The PDK used here is IHP SG13G2 with a modified .lib file: the timing, capacitance and power values were changed, while the .lef, .gds and wire RC files are unchanged. All results below are for the modified .lib, and differ from what the original PDK gives.

$ cat src/rtl/pipe_ctrl_pkg.sv
// Shared encodings for the 5-stage pipeline hazard controller: PC source
// selects, controller state enum and the hard-wired zero register.
package pipe_ctrl_pkg;

    typedef enum logic [1:0] {
        ST_RUN     = 2'd0,
        ST_MD_WAIT = 2'd1,
        ST_HALTED  = 2'd2
    } state_e;

    localparam logic [1:0] PCSRC_SEQ    = 2'b00;
    localparam logic [1:0] PCSRC_BRANCH = 2'b01;
    localparam logic [1:0] PCSRC_JUMP   = 2'b10;

    localparam logic [4:0] REG_ZERO = 5'd0;

endpackage

$ cat src/rtl/hazard_detect.sv
// Combinational hazard detection: load-use against EX, plus branch operands
// produced by an ALU op in EX or a load still in MEM.
module hazard_detect
    import pipe_ctrl_pkg::*;
(
    input  logic [4:0] id_rs_i,
    input  logic [4:0] id_rt_i,
    input  logic       id_uses_rt_i,
    input  logic       id_is_branch_i,
    input  logic       ex_mem_read_i,
    input  logic       ex_reg_write_i,
    input  logic [4:0] ex_rd_i,
    input  logic       mem_mem_read_i,
    input  logic [4:0] mem_rd_i,
    output logic       hazard_o
);

    // Register 0 is hard-wired, so a write to it can never be a dependency.
    function automatic logic src_match(input logic [4:0] rd, input logic [4:0] rs,
                                       input logic [4:0] rt, input logic uses_rt);
        return (rd != REG_ZERO) && ((rd == rs) || (uses_rt && (rd == rt)));
    endfunction

    logic ex_match;
    logic mem_match;

    assign ex_match  = src_match(ex_rd_i,  id_rs_i, id_rt_i, id_uses_rt_i);
    assign mem_match = src_match(mem_rd_i, id_rs_i, id_rt_i, id_uses_rt_i);

    assign hazard_o = (ex_mem_read_i && ex_match)
                    | (id_is_branch_i && ((ex_reg_write_i && ex_match)
                                        | (mem_mem_read_i && mem_match)));

endmodule

$ cat src/rtl/pipeline_hazard_controller.sv
// Pipeline sequencer: stalls on hazards, steers PC redirects, freezes the front
// end for multi-cycle mul/div and external halt, and counts stall cycles.
module pipeline_hazard_controller
    import pipe_ctrl_pkg::*;
#(
    parameter int MD_LATENCY = 4,
    parameter int CNT_W      = 32
) (
    input  logic             Clk,
    input  logic             Reset,
    input  logic [4:0]       ID_Rs,
    input  logic [4:0]       ID_Rt,
    input  logic             ID_UsesRt,
    input  logic             ID_IsBranch,
    input  logic             ID_BranchTaken,
    input  logic             ID_IsJump,
    input  logic             ID_IsMulDiv,
    input  logic             EX_MemRead,
    input  logic             EX_RegWrite,
    input  logic [4:0]       EX_Rd,
    input  logic             MEM_MemRead,
    input  logic [4:0]       MEM_Rd,
    input  logic             Halt,
    output logic             PCoff,
    output logic             IFID_Write,
    output logic             IFID_Flush,
    output logic             IDEX_Write,
    output logic             IDEX_Bubble,
    output logic             EXMEM_Bubble,
    output logic [1:0]       PCSrc,
    output logic [CNT_W-1:0] StallCycles
);

    localparam int MD_W = (MD_LATENCY > 1) ? $clog2(MD_LATENCY) : 1;

    state_e            state_q, state_d;
    logic [MD_W-1:0]   md_cnt_q, md_cnt_d;
    logic              halt_pend_q, halt_pend_d;
    logic [CNT_W-1:0]  stall_cnt_q, stall_cnt_d;
    logic              stall_count_en;
    logic              hazard;

    hazard_detect u_hazard_detect (
        .id_rs_i        (ID_Rs),
        .id_rt_i        (ID_Rt),
        .id_uses_rt_i   (ID_UsesRt),
        .id_is_branch_i (ID_IsBranch),
        .ex_mem_read_i  (EX_MemRead),
        .ex_reg_write_i (EX_RegWrite),
        .ex_rd_i        (EX_Rd),
        .mem_mem_read_i (MEM_MemRead),
        .mem_rd_i       (MEM_Rd),
        .hazard_o       (hazard)
    );

    assign stall_cnt_d = (stall_count_en && (stall_cnt_q != {CNT_W{1'b1}}))
                       ? stall_cnt_q + CNT_W'(1) : stall_cnt_q;
    assign StallCycles = stall_cnt_q;

    // NOTE: sequential state uses non-blocking assignments so every register samples pre-edge values.
    always_ff @(posedge Clk or negedge Reset) begin
        if (!Reset) begin
            state_q     <= ST_RUN;
            md_cnt_q    <= '0;
            halt_pend_q <= 1'b0;
            stall_cnt_q <= '0;
        end else begin
            state_q     <= state_d;
            md_cnt_q    <= md_cnt_d;
            halt_pend_q <= halt_pend_d;
            stall_cnt_q <= stall_cnt_d;
        end
    end

    always_comb begin
        // NOTE: every output and next-state gets a default first so no path infers a latch.
        state_d        = state_q;
        md_cnt_d       = md_cnt_q;
        halt_pend_d    = halt_pend_q;
        stall_count_en = 1'b0;
        PCoff          = 1'b0;
        IFID_Write     = 1'b1;
        IFID_Flush     = 1'b0;
        IDEX_Write     = 1'b1;
        IDEX_Bubble    = 1'b0;
        EXMEM_Bubble   = 1'b0;
        PCSrc          = PCSRC_SEQ;

        case (state_q)
            ST_RUN: begin
                if (Halt) begin
                    PCoff       = 1'b1;
                    IFID_Write  = 1'b0;
                    IDEX_Bubble = 1'b1;
                    state_d     = ST_HALTED;
                end else if (hazard) begin
                    // Branch stays in ID and re-evaluates next cycle, so no flush.
                    PCoff          = 1'b1;
                    IFID_Write     = 1'b0;
                    IDEX_Bubble    = 1'b1;
                    stall_count_en = 1'b1;
                end else if (ID_IsBranch && ID_BranchTaken) begin
                    PCSrc      = PCSRC_BRANCH;
                    IFID_Flush = 1'b1;
                end else if (ID_IsJump) begin
                    PCSrc      = PCSRC_JUMP;
                    IFID_Flush = 1'b1;
                end else if (ID_IsMulDiv && (MD_LATENCY > 1)) begin
                    md_cnt_d = MD_W'(MD_LATENCY - 1);
                    state_d  = ST_MD_WAIT;
                end
            end
            ST_MD_WAIT: begin
                PCoff          = 1'b1;
                IFID_Write     = 1'b0;
                IDEX_Write     = 1'b0;
                EXMEM_Bubble   = 1'b1;
                stall_count_en = 1'b1;
                if (md_cnt_q == MD_W'(1)) begin
                    state_d     = (halt_pend_q || Halt) ? ST_HALTED : ST_RUN;
                    halt_pend_d = 1'b0;
                end else begin
                    md_cnt_d    = md_cnt_q - MD_W'(1);
                    halt_pend_d = halt_pend_q || Halt;
                end
            end
            ST_HALTED: begin
                PCoff       = 1'b1;
                IFID_Write  = 1'b0;
                IDEX_Bubble = 1'b1;
                if (!Halt) state_d = ST_RUN;
            end
            default: state_d = ST_RUN;
        endcase

        // Reset forces the safe control pattern immediately, independent of state.
        if (!Reset) begin
            PCoff          = 1'b1;
            IFID_Write     = 1'b0;
            IFID_Flush     = 1'b1;
            IDEX_Write     = 1'b1;
            IDEX_Bubble    = 1'b1;
            EXMEM_Bubble   = 1'b0;
            PCSrc          = PCSRC_SEQ;
            stall_count_en = 1'b0;
        end
    end

endmodule

$ cat config.mk
export PLATFORM = ihp-sg13g2
export DESIGN_NAME = pipeline_hazard_controller
export DESIGN_NICKNAME = d
export VERILOG_FILES = /design/src/rtl/pipe_ctrl_pkg.sv /design/src/rtl/hazard_detect.sv /design/src/rtl/pipeline_hazard_controller.sv
export SDC_FILE = /design/constraint.sdc
export NUM_CORES = 1
export LEC_CHECK = 0
export ABC_AREA = 1
export BUFFER_PORTS_ARGS = -buffer_cell sg13g2_buf_2
export CAP_MARGIN = 25
export CORE_MARGIN = 17
export CORE_UTILIZATION = 54
export CTS_CLUSTER_DIAMETER = 120
export CTS_CLUSTER_SIZE = 5
export DETAILED_ROUTE_END_ITERATION = 7
export GPL_TIMING_DRIVEN = 0
export LIB_FILES = /design/modified/sg13g2_stdcell_typ_1p20V_25C.lib
export PLACE_DENSITY = 0.85
export SLEW_MARGIN = 5
export SYNTH_ARGS = -nofsm -noshare
export SYNTH_HDL_FRONTEND = slang
export SYNTH_SLANG_ARGS = --single-unit
$ cat constraint.sdc
create_clock -name Clk -period 2.4 [get_ports Clk]
set_input_delay 0.36 -clock Clk [delete_from_list [all_inputs] [get_ports Clk]]
set_output_delay 0.36 -clock Clk [all_outputs]
set_load 0.05 [all_outputs]
$ cat ihp-sg13g2_excerpts/config.mk
# Some lines of ihp-sg13g2/config.mk
# A value set with ?= is a default, which the design's own settings replace.
export DONT_USE_CELLS += \
sg13g2_lgcp_1 \
sg13g2_sighold \
sg13g2_slgcp_1 \
sg13g2_dfrbp_2
export CORE_MARGIN ?= 17.5
export PLACE_DENSITY ?= 0.65
export MIN_ROUTING_LAYER    ?= Metal2
export MAX_ROUTING_LAYER    ?= Metal5
$ cat ihp-sg13g2_excerpts/tech.lef
# Some lines of ihp-sg13g2/lef/sg13g2_tech.lef
LAYER Metal2
  TYPE ROUTING ;
  DIRECTION VERTICAL ;
  PITCH 0.48 ;
  WIDTH 0.20 ;
END Metal2
LAYER Metal3
  TYPE ROUTING ;
  DIRECTION HORIZONTAL ;
  PITCH 0.42 ;
  WIDTH 0.20 ;
END Metal3
LAYER Metal4
  TYPE ROUTING ;
  DIRECTION VERTICAL ;
  PITCH 0.48 ;
  WIDTH 0.20 ;
END Metal4
LAYER Metal5
  TYPE ROUTING ;
  DIRECTION HORIZONTAL ;
  PITCH 0.42 ;
  WIDTH 0.20 ;
END Metal5
# Some lines of ihp-sg13g2/lef/sg13g2_stdcell.lef
SITE CoreSite
  CLASS CORE ;
  SIZE 0.48 BY 3.78 ;
END CoreSite
$ cat ihp-sg13g2_excerpts/setRC.tcl
# Some lines of ihp-sg13g2/setRC.tcl
# Resistance in kohm and capacitance in pF, per um of wire. Final timing uses extracted values instead.
set_layer_rc -layer Metal2 -resistance 2.53519E-03 -capacitance 1.69121E-04
set_layer_rc -layer Metal3 -resistance 1.54329E-03 -capacitance 1.82832E-04
set_layer_rc -layer Metal4 -resistance 6.31424E-04 -capacitance 1.66454E-04
set_layer_rc -layer Metal5 -resistance 6.84051E-04 -capacitance 8.57431E-05
set_wire_rc -signal -resistance 2.07259E-03 -capacitance 1.73072E-04
set_wire_rc -clock -resistance 2.48603E-03 -capacitance 1.44812E-04
$ cat ihp-sg13g2_excerpts/modified/cells.lib
/* modified .lib: these are not the original PDK's values */
/* Excerpt of the modified library that the flow read. Cells: for some kinds of gate, the type with
   the most total area after synthesis of the first run. Some cells of the worst setup path after
   synthesis of the first run are included. Delay tables are given for some arcs of that path, cut
   to the rows and columns near its slews and loads. Of an arc's conditions, only those that set its
   delay on the path are kept. The other tables are samples, cut to their first index points.
   Everything else is left out. */
/* /design/modified/sg13g2_stdcell_typ_1p20V_25C.lib (modified) */
library (sg13g2_stdcell_typ_1p20V_25C) {
  delay_model : table_lookup;
  capacitive_load_unit (1,pf);
  leakage_power_unit : "1pW";
  time_unit : "1ns";
  voltage_unit : "1V";
  input_threshold_pct_fall : 50;
  input_threshold_pct_rise : 50;
  nom_voltage : 1.2;
  output_threshold_pct_fall : 50;
  output_threshold_pct_rise : 50;
  slew_lower_threshold_pct_fall : 20;
  slew_lower_threshold_pct_rise : 20;
  slew_upper_threshold_pct_fall : 80;
  slew_upper_threshold_pct_rise : 80;
  power_lut_template (POWER_7x7ds1) {
    variable_1 : input_transition_time;
    variable_2 : total_output_net_capacitance;
  }
  lu_table_template (TIMING_DELAY_7x7ds1) {
    variable_1 : input_net_transition;
    variable_2 : total_output_net_capacitance;
  }
  power_lut_template (passive_POWER_7x1ds1) {
    variable_1 : input_transition_time;
  }
  cell (sg13g2_a21oi_1) {
    area : 9.072;
    cell_leakage_power : 48.0803;
    pin (Y) {
      direction : "output";
      function : "!((A1*A2)+B1)";
      timing () {
        related_pin : "B1";
        timing_sense : negative_unate;
        timing_type : combinational;
        when : "(A1 * !A2)";
        cell_fall (TIMING_DELAY_7x7ds1) {
          index_1 ("0.0186, 0.0966, 0.174");
          index_2 ("0.001, 0.0234");
          values ( \
            "0.0164732, 0.0550213", \
            "0.0325959, 0.089187", \
            "0.0411754, 0.114714" \
          );
        }
      }
    }
    pin (A1) {
      direction : "input";
      capacitance : 0.00337559;
    }
    pin (A2) {
      direction : "input";
      capacitance : 0.00341543;
    }
    pin (B1) {
      direction : "input";
      capacitance : 0.00322368;
    }
  }
  cell (sg13g2_and3_1) {
    area : 12.7008;
    cell_leakage_power : 87.9972;
    pin (X) {
      direction : "output";
      function : "(A*B*C)";
      timing () {
        related_pin : "A";
        timing_sense : positive_unate;
        timing_type : combinational;
        cell_rise (TIMING_DELAY_7x7ds1) {
          index_1 ("0.0186, 0.0966");
          index_2 ("0.001, 0.0234, 0.039");
          values ( \
            "0.0638293, 0.117511, 0.148724", \
            "0.086407, 0.140451, 0.171869" \
          );
        }
      }
    }
    pin (A) {
      direction : "input";
      capacitance : 0.00202858;
    }
    pin (B) {
      direction : "input";
      capacitance : 0.00201153;
    }
    pin (C) {
      direction : "input";
      capacitance : 0.00201798;
    }
  }
  cell (sg13g2_buf_8) {
    area : 23.5872;
    cell_leakage_power : 270.149;
    pin (X) {
      direction : "output";
      function : "A";
      timing () {
        related_pin : "A";
        timing_sense : positive_unate;
        timing_type : combinational;
        cell_fall (TIMING_DELAY_7x7ds1) {
          index_1 ("0.0186, 0.0966");
          index_2 ("0.001, 0.1872");
          values ( \
            "0.0605192, 0.123441", \
            "0.0961901, 0.160273" \
          );
        }
      }
    }
    pin (A) {
      direction : "input";
      capacitance : 0.00668131;
    }
  }
  cell (sg13g2_dfrbpq_1) {
    area : 48.9888;
    cell_leakage_power : 347.151;
    pin (Q) {
      direction : "output";
      function : "IQ";
      timing () {
        related_pin : "CLK";
        timing_sense : non_unate;
        timing_type : rising_edge;
        cell_rise (TIMING_DELAY_7x7ds1) {
          index_1 ("0.0186, 0.0966");
          index_2 ("0.0648, 0.108, 0.18");
          values ( \
            "0.245822, 0.333087, 0.478487", \
            "0.273492, 0.360815, 0.506307" \
          );
        }
      }
    }
    pin (CLK) {
      direction : "input";
      capacitance : 0.0025758;
      internal_power () {
        rise_power (passive_POWER_7x1ds1) {
          index_1 ("0.0186, 0.0966");
          values ( \
            "0.0124829, 0.0120464" \
          );
        }
      }
    }
    pin (D) {
      direction : "input";
      capacitance : 0.00132025;
    }
    pin (RESET_B) {
      direction : "input";
      capacitance : 0.00473059;
    }
    ff (IQ,IQN) {
      clear : "RESET_B'";
      clocked_on : "CLK";
      next_state : "D";
    }
  }
  cell (sg13g2_inv_1) {
    area : 5.4432;
    cell_leakage_power : 24.5712;
    pin (Y) {
      direction : "output";
      function : "!(A)";
    }
    pin (A) {
      direction : "input";
      capacitance : 0.00237998;
    }
  }
  cell (sg13g2_inv_4) {
    area : 10.8864;
    pin (Y) {
      direction : "output";
      function : "!(A)";
      timing () {
        related_pin : "A";
        timing_sense : negative_unate;
        timing_type : combinational;
        cell_fall (TIMING_DELAY_7x7ds1) {
          index_1 ("0.0186, 0.0966, 0.174");
          index_2 ("0.001, 0.0936, 0.156");
          values ( \
            "0.0110599, 0.0490377, 0.0727212", \
            "0.0217466, 0.0800204, 0.105785", \
            "0.0271551, 0.103106, 0.13353" \
          );
        }
      }
    }
    pin (A) {
      direction : "input";
      capacitance : 0.00931351;
    }
  }
  cell (sg13g2_nand2_2) {
    area : 10.8864;
    pin (Y) {
      direction : "output";
      function : "!(A*B)";
      timing () {
        related_pin : "A";
        timing_sense : negative_unate;
        timing_type : combinational;
        cell_rise (TIMING_DELAY_7x7ds1) {
          index_1 ("0.0966, 0.174");
          index_2 ("0.001, 0.0468");
          values ( \
            "0.0296186, 0.0983075", \
            "0.0364221, 0.123852" \
          );
        }
      }
    }
    pin (A) {
      direction : "input";
      capacitance : 0.0065422;
    }
    pin (B) {
      direction : "input";
      capacitance : 0.00668436;
    }
  }
  cell (sg13g2_nand4_1) {
    area : 10.8864;
    cell_leakage_power : 41.2073;
    pin (Y) {
      direction : "output";
      function : "!(A*B*C*D)";
      internal_power () {
        related_pin : "D";
        rise_power (POWER_7x7ds1) {
          index_1 ("0.0186, 0.0966, 0.174");
          index_2 ("0.001, 0.0234");
          values ( \
            "0.00271624, 0.00267261", \
            "0.00248093, 0.00257579", \
            "0.00250727, 0.00251102" \
          );
        }
      }
    }
    pin (A) {
      direction : "input";
      capacitance : 0.00335911;
    }
    pin (B) {
      direction : "input";
      capacitance : 0.0035221;
    }
    pin (C) {
      direction : "input";
      capacitance : 0.00354401;
    }
    pin (D) {
      direction : "input";
      capacitance : 0.00350923;
    }
  }
  cell (sg13g2_nor2_2) {
    area : 10.8864;
    pin (Y) {
      direction : "output";
      function : "!(A+B)";
      timing () {
        related_pin : "B";
        timing_sense : negative_unate;
        timing_type : combinational;
        cell_rise (TIMING_DELAY_7x7ds1) {
          index_1 ("0.0186, 0.0966, 0.174");
          index_2 ("0.001, 0.0234, 0.039");
          values ( \
            "0.028576, 0.0913718, 0.133377", \
            "0.0474581, 0.122583, 0.165531", \
            "0.0571743, 0.148684, 0.195431" \
          );
        }
      }
    }
    pin (A) {
      direction : "input";
      capacitance : 0.00684792;
    }
    pin (B) {
      direction : "input";
      capacitance : 0.0066131;
    }
  }
  cell (sg13g2_nor2b_1) {
    area : 9.072;
    cell_leakage_power : 66.4316;
    pin (Y) {
      direction : "output";
      function : "!(A+!B_N)";
    }
    pin (A) {
      direction : "input";
      capacitance : 0.00344971;
    }
    pin (B_N) {
      direction : "input";
      capacitance : 0.0026738;
    }
  }
  cell (sg13g2_o21ai_1) {
    area : 9.072;
    cell_leakage_power : 78.5168;
    pin (Y) {
      direction : "output";
      function : "!((A1+A2)*B1)";
      timing () {
        related_pin : "A1";
        timing_sense : negative_unate;
        timing_type : combinational;
        cell_rise (TIMING_DELAY_7x7ds1) {
          index_1 ("0.0186, 0.0966");
          index_2 ("0.001, 0.0234, 0.039");
          values ( \
            "0.0748625, 0.250462, 0.370702", \
            "0.10679, 0.286756, 0.407313" \
          );
        }
      }
    }
    pin (A1) {
      direction : "input";
      capacitance : 0.00323669;
    }
    pin (A2) {
      direction : "input";
      capacitance : 0.00320698;
    }
    pin (B1) {
      direction : "input";
      capacitance : 0.00308124;
    }
  }
  cell (sg13g2_xnor2_1) {
    area : 14.5152;
    cell_leakage_power : 89.5928;
    pin (Y) {
      direction : "output";
      function : "!(A^B)";
      timing () {
        related_pin : "A";
        timing_sense : non_unate;
        timing_type : combinational;
        cell_rise (TIMING_DELAY_7x7ds1) {
          index_1 ("0.0186, 0.0966, 0.174");
          index_2 ("0.001, 0.0234");
          values ( \
            "0.0543961, 0.186415", \
            "0.0819378, 0.218583", \
            "0.0990472, 0.246367" \
          );
        }
      }
      internal_power () {
        related_pin : "B";
        rise_power (POWER_7x7ds1) {
          index_1 ("0.0186, 0.0966, 0.174");
          index_2 ("0.001, 0.0234");
          values ( \
            "0.00835239, 0.00831768", \
            "0.00799834, 0.00816388", \
            "0.0080042, 0.00817851" \
          );
        }
      }
    }
    pin (A) {
      direction : "input";
      capacitance : 0.00607153;
    }
    pin (B) {
      direction : "input";
      capacitance : 0.00549537;
    }
  }
}
The following results are with the modified .lib, not the original.
**The excerpt's cells in the synthesized netlist of the first run**

Instances and area:

| cell type | count | area of all instances (um^2) |
|---|---|---|
| dfrbpq_1 | 37 | 1812.6 |
| xnor2_1 | 31 | 450.0 |
| nand4_1 | 23 | 250.4 |
| inv_1 | 37 | 201.4 |
| a21oi_1 | 22 | 199.6 |
| o21ai_1 | 20 | 181.4 |
| nor2b_1 | 13 | 117.9 |
| nor2_2 | 6 | 65.3 |
| buf_8 | 2 | 47.2 |
| and3_1 | 2 | 25.4 |
| inv_4 | 1 | 10.9 |
| nand2_2 | 1 | 10.9 |
| types not in the excerpt (14) | 88 | 821.9 |
| total | 283 | 4194.9 |

**Cell delays on the worst setup path before layout of the first run**

OpenSTA, ideal clock, no wires.

- Path type: reg2reg
- Clock arrival at the launching flip-flop: 0.0000 ns

Arc by arc:

| cell type | pins | edges | input transition (ns) | fanout | output load (pF) | cell delay (ns) |
|---|---|---|---|---|---|---|
| dfrbpq_1 | CLK->Q | rise->rise | 0.0000 | 5 | 0.0681 | 0.2458 |
| nand3_1 | B->Y | rise->fall | 0.2060 | 3 | 0.0143 | 0.1512 |
| nor2b_2 | A->Y | fall->rise | 0.1208 | 3 | 0.0123 | 0.0860 |
| nand4_1 | A->Y | rise->fall | 0.0772 | 2 | 0.0120 | 0.1270 |
| nor2b_2 | A->Y | fall->rise | 0.1391 | 3 | 0.0095 | 0.0805 |
| nand4_1 | A->Y | rise->fall | 0.0702 | 2 | 0.0120 | 0.1251 |
| nor2b_2 | A->Y | fall->rise | 0.1382 | 3 | 0.0110 | 0.0850 |
| nand4_1 | A->Y | rise->fall | 0.0750 | 2 | 0.0120 | 0.1264 |
| nor2b_2 | A->Y | fall->rise | 0.1398 | 3 | 0.0095 | 0.0806 |
| nand4_1 | A->Y | rise->fall | 0.0703 | 1 | 0.0065 | 0.0910 |
| nor2b_2 | A->Y | fall->rise | 0.0986 | 3 | 0.0123 | 0.0820 |
| nand4_1 | A->Y | rise->fall | 0.0745 | 1 | 0.0065 | 0.0921 |
| nor2b_2 | A->Y | fall->rise | 0.0929 | 3 | 0.0104 | 0.0747 |
| nand4_1 | A->Y | rise->fall | 0.0670 | 2 | 0.0092 | 0.1068 |
| nand2_2 | A->Y | fall->rise | 0.1164 | 10 | 0.0437 | 0.0998 |
| inv_4 | A->Y | rise->fall | 0.0841 | 8 | 0.0295 | 0.0370 |
| buf_8 | A->X | fall->fall | 0.0267 | 10 | 0.0521 | 0.0815 |
| nor2_2 | B->Y | fall->rise | 0.0337 | 1 | 0.0033 | 0.0389 |
| a21oi_1 | B1->Y | rise->fall | 0.0440 | 1 | 0.0013 | 0.0224 |

- Arrival: 1.8338 ns
- Required time: 2.3123 ns
- Setup slack: 0.4785 ns

The following results are with the modified .lib, not the original.
==> results.cfg, run 1 <==
[hold_path]
hold_path.class = flop to flop

[sta]
fin_crit_sh = 0.9330
setup-violations-final = 0
max-slew-margin-rel = 0.9143
setup_total_negative_slack_ns = 0
measured_slew_at_the_worst_slew_check_pin_ns = 0.2149
period_needed_ns = 2.239
finalHoldWorstSlack_ns = 0.2147
drv_fanout = 0
clock-skew-final_ns = 0.002422
slew_viol_final = 0
maxClockFrequency_mhz = 446.6
final_hold_violation_count = 0

[setup_path]
worst_ep_arrival_time_ns = 2.36
critical_path.cell_chain = nand3_1, nor2b_2, nand4_1, nor2b_2, nand4_1, nor2b_2, nand4_1, nor2b_2, nand4_1, nor2b_2, nand4_1, nor2b_2, nand4_1, nand2_2, buf_4, inv_4, buf_4, buf_2, a21oi_1
critPathBufInv = 4
critical_path_class = flop to flop
destination_of_the_worst_register_to_register_timing_path = StallCycles[5]
worst-r2r-setup-slack_ns = 0.16
cp-endpoint = StallCycles[5]
crit_required_ns = 2.52
critical-path-max-stage-delay_ns = 0.17
timing.critical_path.fanout_max = 8
critical_path.startpoint = StallCycles[0]
crit_family = simple AND/OR/NAND/NOR gates
cp.depth = 19
startpoint_type = flop
end_kind = flop
worst_path_max_delay_cell = dfrbpq_1
worst_reg_to_reg_path_cell_count = 19
rr_startpoint = StallCycles[0]

[final_layout]
antenna_cells_inserted = 0
area_growth_pct = 22.28
final_layout_size_suffix_gt1_frac = 0.2744
layout.nets = 409
filler_cell_count = 357

[routing]
antenna_violating_nets_remaining = 0
metal3_wirelength_um = 3799
drcViolationCount = 0
routed_wire_length_per_instance_um = 23.69
num_vias = 2200
detailroute.wirelength.metal4_um = 238
finalWirelength_um = 8978
violation_count_after_the_first_detailed_routing_iteration = 127
detail_route.first_pass.iterations = 4
detail_route.wirelength.metal2_um = 4940
avgViaCountPerCell = 5.805

[clocking]
cts_max_level = 3
cts_hold_buf = 0
numClockSinks = 37
cts-buffers-inserted = 9
clk_transition_reported_paths_ns = 0.04
worstSkewPairLatency_ns = 0.21
max-clock-path-buffers = 2
cts-root-buf = buf_4
cts_tree = done

[logic_synthesis]
seq_area_frac_synth = 0.4321
syn-cell-area_um2 = 4195
synth_top_flop_cell = dfrbpq_1
synth_fp_nets = 314
ys_ff_latch = 37
post_synth_num_cell_types = 26
ys_warn_count = 1
postSynthCellCount = 283
syn_area_per_cell_um2 = 14.82

[floorplanning]
initial_core_util = 0.5743
io-pin-count = 71
num_tap_cells = 0
num_rows = 22
overall_die_width_um = 122.1
chipHeight_um = 122.1
die_area_um2 = 14920
placeable_core_region_um2 = 7305

[power]
static-leakage-power_nw = 69.09
p_seq_frac = 0.564
power.switching_uw = 734.8
p_per_area_nw_per_um2 = 439.0
switching_share = 0.3264
clockPowerShare = 0.120
vdd_drop_max_v = 0.002305
internal_power_mw = 1.517
share_comb_of_total_power = 0.316

[global_routing]
antenna_found_initial = 0
grt_start_max_net_pins = 9
wire_length_of_the_first_global_routing_pass_um = 13920
gr-usage-all-layers = 0.08476
gr-total-overflow = 0
grt_pass1_vias = 2213

[run]
max_cap_violations = 0

[placement]
dp_hpwl_um = 7000
globalplace.congestion = 0.5488
io_buffer_count = 70

[outcome]
run_status = complete, no violations
==> tightest hold or removal path: cells and delay by family (launching register included) <==
family             cells  cell delay [ns]
AOI/OAI and AO/OA      2             0.05
DFF                    1             0.14
==> power by group through the flow <==
stage | clock [mW] | combinational, mW | sequential, mW
after global routing | 0.298 | 0.763 | 1.29
after detailed placement | 0 | 0.704 | 1.28
after CTS | 0.274 | 0.709 | 1.27
final | 0.270 | 0.712 | 1.27
after floorplan | 0 | 0.329 | 1.44
after global placement | 0 | 0.677 | 1.27
==> state kept, by name (all words and copies together) (netlist names) <==
signal       cells
state_q          2
halt_pend_q      1
md_cnt_q         2
StallCycles     32
==> metal layers <==
metal | GRT usage | share of wire
Metal5 | 0 | 0
Metal4 | 0.0006400 | 0.027
Metal3 | 0.1257 | 0.42
Metal2 | 0.2243 | 0.55
==> how the worst min path moves through the flow <==
stage	start	endpoint	slack, ns	cells after the start
3_3_place_gp	StallCycles[2]	StallCycles[2]	0.20	2
2_1_floorplan	halt_pend_q	halt_pend_q	0.20	2
6_report	StallCycles[2]	StallCycles[2]	0.21	2
5_1_grt	StallCycles[2]	StallCycles[2]	0.24	2
3_5_place_dp	StallCycles[2]	StallCycles[2]	0.21	2
4_1_cts	StallCycles[2]	StallCycles[2]	0.22	2
==> cell families (layout without fill, tap and decap cells) <==
logic type | count (synthesis) | count (layout) | share of synthesized area
AOI/OAI and AO/OA | 45 | 45 | 0.09947
and+or+nand+nor | 117 | 117 | 0.2561
buffers and inverters | 43 | 139 | 0.07050
DFF | 37 | 37 | 0.4321
xor gates and xnor gates | 41 | 41 | 0.1419
==> stage by stage <==
step	utilization	total power, mW	cell area [µm²]	instances	setup slack [ns]
2_1_floorplan	-	1.769	4195	283	0.4785
3_3_place_gp	0.6612	1.949	4830	353	0.3501
3_5_place_dp	0.6721	1.983	4910	364	-0.1064
4_1_cts	0.6967	2.253	5089	376	0.03432
5_1_grt	0.7022	2.348	5129	379	-0.04290
6_report	0.7022	2.252	5129	379	0.1608
==> Yosys cell counts, types with 2 or more instances <==
| library cell | instances | area, µm² |
|---|---|---|
| a21o_1 | 2 | 25.40 |
| a21oi_1 | 22 | 199.6 |
| and2_1 | 2 | 18.14 |
| and3_1 | 2 | 25.40 |
| buf_4 | 2 | 29.03 |
| buf_8 | 2 | 47.17 |
| dfrbpq_1 | 37 | 1813 |
| inv_1 | 37 | 201.4 |
| nand2_1 | 33 | 239.5 |
| nand2b_1 | 6 | 54.43 |
| nand3_1 | 9 | 81.65 |
| nand4_1 | 23 | 250.4 |
| nor2_1 | 10 | 72.58 |
| nor2_2 | 6 | 65.32 |
| nor2b_1 | 13 | 117.9 |
| nor2b_2 | 6 | 76.20 |
| nor3_1 | 3 | 27.22 |
| nor4_1 | 2 | 21.77 |
| o21ai_1 | 20 | 181.4 |
| xnor2_1 | 31 | 450.0 |
| xor2_1 | 10 | 145.2 |
==> what timing repair did <==
item | in CTS | in global routing
pin swaps | 0 | 1
resized for setup | 3 | 4
setup buffers | 0 | 3
endpoints found under the setup margin | 18 | 24
==> layout by cell type (no fill, tap or decap), types with 2 or more instances in the layout <==
master	n
nor2_2	6
inv_1	37
buf_1	11
buf_2	71
and3_1	2
buf_4	17
nand4_1	23
and2_1	2
o21ai_1	20
nor3_1	3
xor2_1	10
nand2b_1	6
nor2b_1	13
nor2_1	10
nor2b_2	6
dfrbpq_1	37
nand3_1	9
xnor2_1	31
nor4_1	2
buf_8	2
nand2_1	33
a21o_1	2
a21oi_1	22
==> area by class of cell <==
type	instances	area, µm²	share of cell area
multi-input combinational	203	2087	0.4068
inverter	38	212.3	0.04139
timing repair buffer	84	760.2	0.1482
buffer	5	83.46	0.01627
clock buffer	12	174.2	0.03396
sequential	37	1813	0.3534
No activity file was read; power rests on OpenSTA's default activity.
==> inputs of run 2 (changes only) <==
- CELL_PAD_IN_SITES_DETAIL_PLACEMENT: unset -> 0
- CELL_PAD_IN_SITES_GLOBAL_PLACEMENT: unset -> 2
- CORE_UTILIZATION: 54 -> 33
- PLACE_DENSITY: 0.85 -> 0.84
The following results are with the modified .lib, not the original.
==> results.cfg, run 2 (synthesis gave the netlist of run 1 again) <==
[routing]
avgViaCountPerCell = 5.507
violation_count_after_the_first_detailed_routing_iteration = 91
antenna_violating_nets_remaining = 0
drcViolationCount = 0
detail_route.first_pass.iterations = 4
routed_wire_length_per_instance_um = 23.53
num_vias = 2098
finalWirelength_um = 8964

[clocking]
cts-buffers-inserted = 9
cts-root-buf = buf_4
cts_hold_buf = 0
cts_tree = done
max-clock-path-buffers = 2
numClockSinks = 37
cts_max_level = 3
clk_transition_reported_paths_ns = 0.03
worstSkewPairLatency_ns = 0.21

[power]
static-leakage-power_nw = 174.8
vdd_drop_max_v = 0.005524
p_per_area_nw_per_um2 = 437.8

[global_routing]
gr-usage-all-layers = 0.05825
grt_pass1_vias = 2288
gr-total-overflow = 0
antenna_found_initial = 0
wire_length_of_the_first_global_routing_pass_um = 14200
grt_start_max_net_pins = 9

[floorplanning]
num_rows = 29
placeable_core_region_um2 = 12310
chipHeight_um = 146.7
initial_core_util = 0.3407
num_tap_cells = 0
die_area_um2 = 21530
overall_die_width_um = 146.7
io-pin-count = 71

[setup_path]
rr_startpoint = StallCycles[0]
critical_path_class = flop to flop
end_kind = flop
critical_path.cell_chain = nand3_1, nor2b_2, nand4_1, nor2b_2, nand4_1, nor2b_2, nand4_1, nor2b_2, nand4_1, nor2b_2, nand4_1, nor2b_2, nand4_1, nand2_2, buf_4, buf_8, buf_2, xnor2_1
worst_ep_arrival_time_ns = 2.29
worst_path_max_delay_cell = dfrbpq_1
critPathBufInv = 3
critical-path-max-stage-delay_ns = 0.18
timing.critical_path.fanout_max = 8
critical_path.startpoint = StallCycles[0]
crit_required_ns = 2.51
startpoint_type = flop
crit_family = simple AND/OR/NAND/NOR gates

[final_layout]
layout.cells.most_common = buf_2
area_growth_pct = 22.49
filler_cell_count = 797
final_layout_size_suffix_gt1_frac = 0.2730
largest_register_ffs = 32
fin_util = 0.4173
most-common-layout-cells = 72 x buf_2, 37 x dfrbpq_1, 37 x inv_1
layout.nets = 411
antenna_cells_inserted = 0

[run]
max_cap_violations = 0

[sta]
clock-skew-final_ns = 0.006422
fin_crit_sh = 0.9098
finalHoldWorstSlack_ns = 0.2147
period_needed_ns = 2.184
drv_fanout = 0
rsz0062_at_grt = no
final_hold_violation_count = 0
slew_viol_final = 0
measured_slew_at_the_worst_slew_check_pin_ns = 0.2272
maxClockFrequency_mhz = 458.0
setup-violations-final = 0
max-slew-margin-rel = 0.9094

[placement]
io_buffer_count = 70
dp_hpwl_um = 7202
globalplace.congestion = 0.5602

[hold_path]
timing.hold.worst.start = halt_pend_q
hold_path.class = flop to flop

[outcome]
run_status = complete, no violations
-- run 2: cell types whose count changed in the layout (fill, tap and decap cells not counted) --
cell / change
buf_1: +2
buf_4: -1
buf_2: +1
-- run 2: path summary, 6_finish.rpt --
check | to | slack (ns) | cells after the start
setup / recovery | StallCycles[0] | 0.22 | 18
hold / removal | halt_pend_q | 0.21 | 2
setup reg to reg | StallCycles[0] | 0.22 | 18
hold reg to reg | halt_pend_q | 0.21 | 2
max in group asynchronous | StallCycles[2] | 1.58 | 3
min in group asynchronous | StallCycles[27] | 0.44 | 2
-- run 2: cell type report --
cell class | count | area (µm²) | share of cell area
plain buffers | 5 | 83.46 | 0.01624
clock buffers | 12 | 174.2 | 0.03390
inverters | 38 | 212.3 | 0.04131
multi-input cells | 203 | 2087 | 0.4061
flip-flops and latches | 37 | 1813 | 0.3528
repair buffers | 86 | 769.3 | 0.1497
-- run 2: per-stage QoR --
step | TNS (ns) | cells | power (mW) | setup slack (ns) | instance area (µm²)
2_1_floorplan | 0 | 283 | 1.769 | 0.4785 | 4195
3_3_place_gp | 0 | 353 | 1.967 | 0.2363 | 4830
3_5_place_dp | -1.933 | 364 | 1.983 | -0.1405 | 4910
4_1_cts | 0 | 376 | 2.263 | 0.008481 | 5091
5_1_grt | 0 | 381 | 2.366 | 0.02137 | 5138
6_report | 0 | 381 | 2.250 | 0.2165 | 5138
-- run 2: routing by layer --
metal | vias up | part of all wire | track usage | routed length (µm)
Metal2 | 922 | 0.54 | 0.1424 | 4885
Metal4 | 0 | 0.0035 | 0 | 31
Metal1 | 1165 | - | - | -
Metal3 | 11 | 0.45 | 0.09590 | 4047
Metal5 | - | 0 | 0 | 0
-- run 2: repair_timing --
item                       in CTS  in global routing
resized for setup               4                  2
pin swaps                       0                  1
setup buffers                   0                  5
setup endpoints to repair      18                 19
-- run 2: worst register-to-register path, stage by stage, from the launching register on --
cell      delay (ns)
dfrbpq_1        0.18
nand3_1         0.12
nor2b_2         0.10
nand4_1         0.12
nor2b_2         0.09
nand4_1         0.14
nor2b_2         0.10
nand4_1         0.12
nor2b_2         0.10
nand4_1         0.11
nor2b_2         0.09
nand4_1         0.11
nor2b_2         0.09
nand4_1         0.12
nand2_2         0.06
buf_4           0.13
buf_8           0.08
buf_2           0.13
xnor2_1         0.11
-- run 2: where the power goes --
part / internal [mW] / switching [mW]
combinational: 0.225 / 0.476
sequential: 1.16 / 0.116
clock: 0.137 / 0.142
==> inputs of run 3 (changes only) <==
- ABC_AREA: 1 -> 0
- CORE_UTILIZATION: 33 -> 34
- SKIP_CTS_REPAIR_TIMING: unset -> 1
The following results are with the modified .lib, not the original.
==> results.cfg, run 3 <==
[final_layout]
final_layout_size_suffix_gt1_frac = 0.2922
most-common-layout-cells = 72 x buf_2, 37 x dfrbpq_1, 34 x xor2_1
largest_register_ffs = 32
final_design_area_no_fill_um2 = 4924
area_growth_pct = 22.25
fin_util = 0.4289
layout.nets = 362
finalNonFillerCells = 332
layout.cells.most_common = buf_2
antenna_cells_inserted = 0

[logic_synthesis]
synth_top_flop_cell = dfrbpq_1
syn-cell-area_um2 = 4028
synth_fp_nets = 269
synth_area_leaders = dfrbpq_1 45%, xor2_1 12%, xnor2_1 4.3%
ys_ff_latch = 37
netlist.top_cell.by_area = dfrbpq_1
yosys.cell_count.top_type = dfrbpq_1
syn_area_per_cell_um2 = 16.92
postSynthCellCount = 238
ys_warn_count = 1
seq_area_frac_synth = 0.4500
yosys-top-cells-count = 37 x dfrbpq_1, 34 x xor2_1, 20 x inv_1, 20 x nand2_1
post_synth_num_cell_types = 29
post-synth-top-area-fraction = 0.4500

[sta]
finalHoldWorstSlack_ns = 0.2090
setup-violations-final = 0
max-slew-margin-rel = 0.8907
fin_crit_sh = 0.7872
maxClockFrequency_mhz = 529.3
clock-skew-final_ns = 0.005042
worst_slack_ns = 0.5108
setup_total_negative_slack_ns = 0
period_needed_ns = 1.889
measured_slew_at_the_worst_slew_check_pin_ns = 0.2742
final_hold_violation_count = 0
rsz0062_at_grt = no
drv_fanout = 0
slew_viol_final = 0

[setup_path]
crit_required_ns = 2.51
critical_path_class = input pin to flop
critical-path-max-stage-delay_ns = 0.20
worst_path_max_delay_cell = buf_1
timing.critical_path.fanout_max = 8
critical_path.cell_chain = buf_2, buf_1, buf_1, inv_1, nor2_1, nand3_1, o21ai_1, o21ai_1, buf_8, buf_16, buf_1, nor4_1, xnor2_1
timing.critical_path.mode_cell = buf_1
end_kind = flop
worst_ep_arrival_time_ns = 2.00
startpoint_type = input pin

[global_routing]
gr-total-overflow = 0
antenna_found_initial = 0
wire_length_of_the_first_global_routing_pass_um = 12970
gr-usage-all-layers = 0.05686
grt_pass1_vias = 2052
grt_start_max_net_pins = 9

[hold_path]
hold_path.class = flop to flop

[routing]
antenna_violating_nets_remaining = 0
finalWirelength_um = 8182
num_vias = 1866
violation_count_after_the_first_detailed_routing_iteration = 101
routed_wire_length_per_instance_um = 24.64
detail_route.first_pass.iterations = 4
avgViaCountPerCell = 5.620
drcViolationCount = 0

[clocking]
worstSkewPairLatency_ns = 0.21
cts_max_level = 3
cts_tree = done
clk_transition_reported_paths_ns = 0.04
max-clock-path-buffers = 2
cts-buffers-inserted = 9
cts-root-buf = buf_4
numClockSinks = 37

[placement]
globalplace.congestion = 0.5694
io_buffer_count = 70
dpl_cell_area_um2 = 4750
place_ws_ns = 0.2598
dp_hpwl_um = 6679
placedCellCount = 320

[run]
max_cap_violations = 0

[floorplanning]
num_tap_cells = 0
overall_die_width_um = 142.8
chipHeight_um = 142.8
placeable_core_region_um2 = 11480
initial_core_util = 0.3508
die_area_um2 = 20400
num_rows = 28
io-pin-count = 71

[power]
vdd_drop_max_v = 0.004812
report.power.total_mw = 1.505
static-leakage-power_nw = 160.1
p_per_area_nw_per_um2 = 305.6

[outcome]
run_status = complete, no violations
run 3: worst paths after layout:
kind                                  from         endpoint  slack, ns  cells past startpoint
min                            halt_pend_q      halt_pend_q       0.21                      2
max in group asynchronous            Reset  StallCycles[23]       1.63                      3
max reg2reg                StallCycles[11]  StallCycles[17]       0.62                     10
max                                  Reset  StallCycles[17]       0.51                     13
min in group asynchronous            Reset  StallCycles[27]       0.49                      2
min reg2reg                    halt_pend_q      halt_pend_q       0.21                      2
run 3: where the power goes:
group	internal [mW]	switching (mW)
sequential	0.992	0.0331
combinational	0.0720	0.135
clock	0.136	0.136
run 3: kinds of logic after synthesis:
logic type / count (synthesis) / synth area share
muxes: 3 / 0.01351
buffers and inverters: 27 / 0.06352
xor gates and xnor gates: 46 / 0.1658
DFF: 37 / 0.4500
AOI/OAI and AO/OA: 22 / 0.05312
and+or+nand+nor: 103 / 0.2541
run 3: critical path, delay by kind of cell:
kind                   cells  cell delay [ns]
buffers and inverters      7             0.81
AND/OR/NAND/NOR            3             0.38
XOR/XNOR                   1             0.13
AO/OA/AOI/OAI              2             0.31
run 3: final cells by class:
| cell class | instances | area, µm² |
|---|---|---|
| fill | 732 | 6557 |
| inverter | 20 | 108.9 |
| timing repair buffer | 82 | 722.1 |
| sequential | 37 | 1813 |
| multi-input combinational | 174 | 1960 |
| buffer | 7 | 147.0 |
| clock buffer | 12 | 174.2 |
run 3: per-layer routing:
metal,global-route usage,part of all wire,vias up,wire length [µm]
Metal1,-,-,1025,-
Metal2,0.1320,0.49,826,3981
Metal3,0.09878,0.50,15,4110
Metal4,0,0.011,0,89
Metal5,0,0,-,0
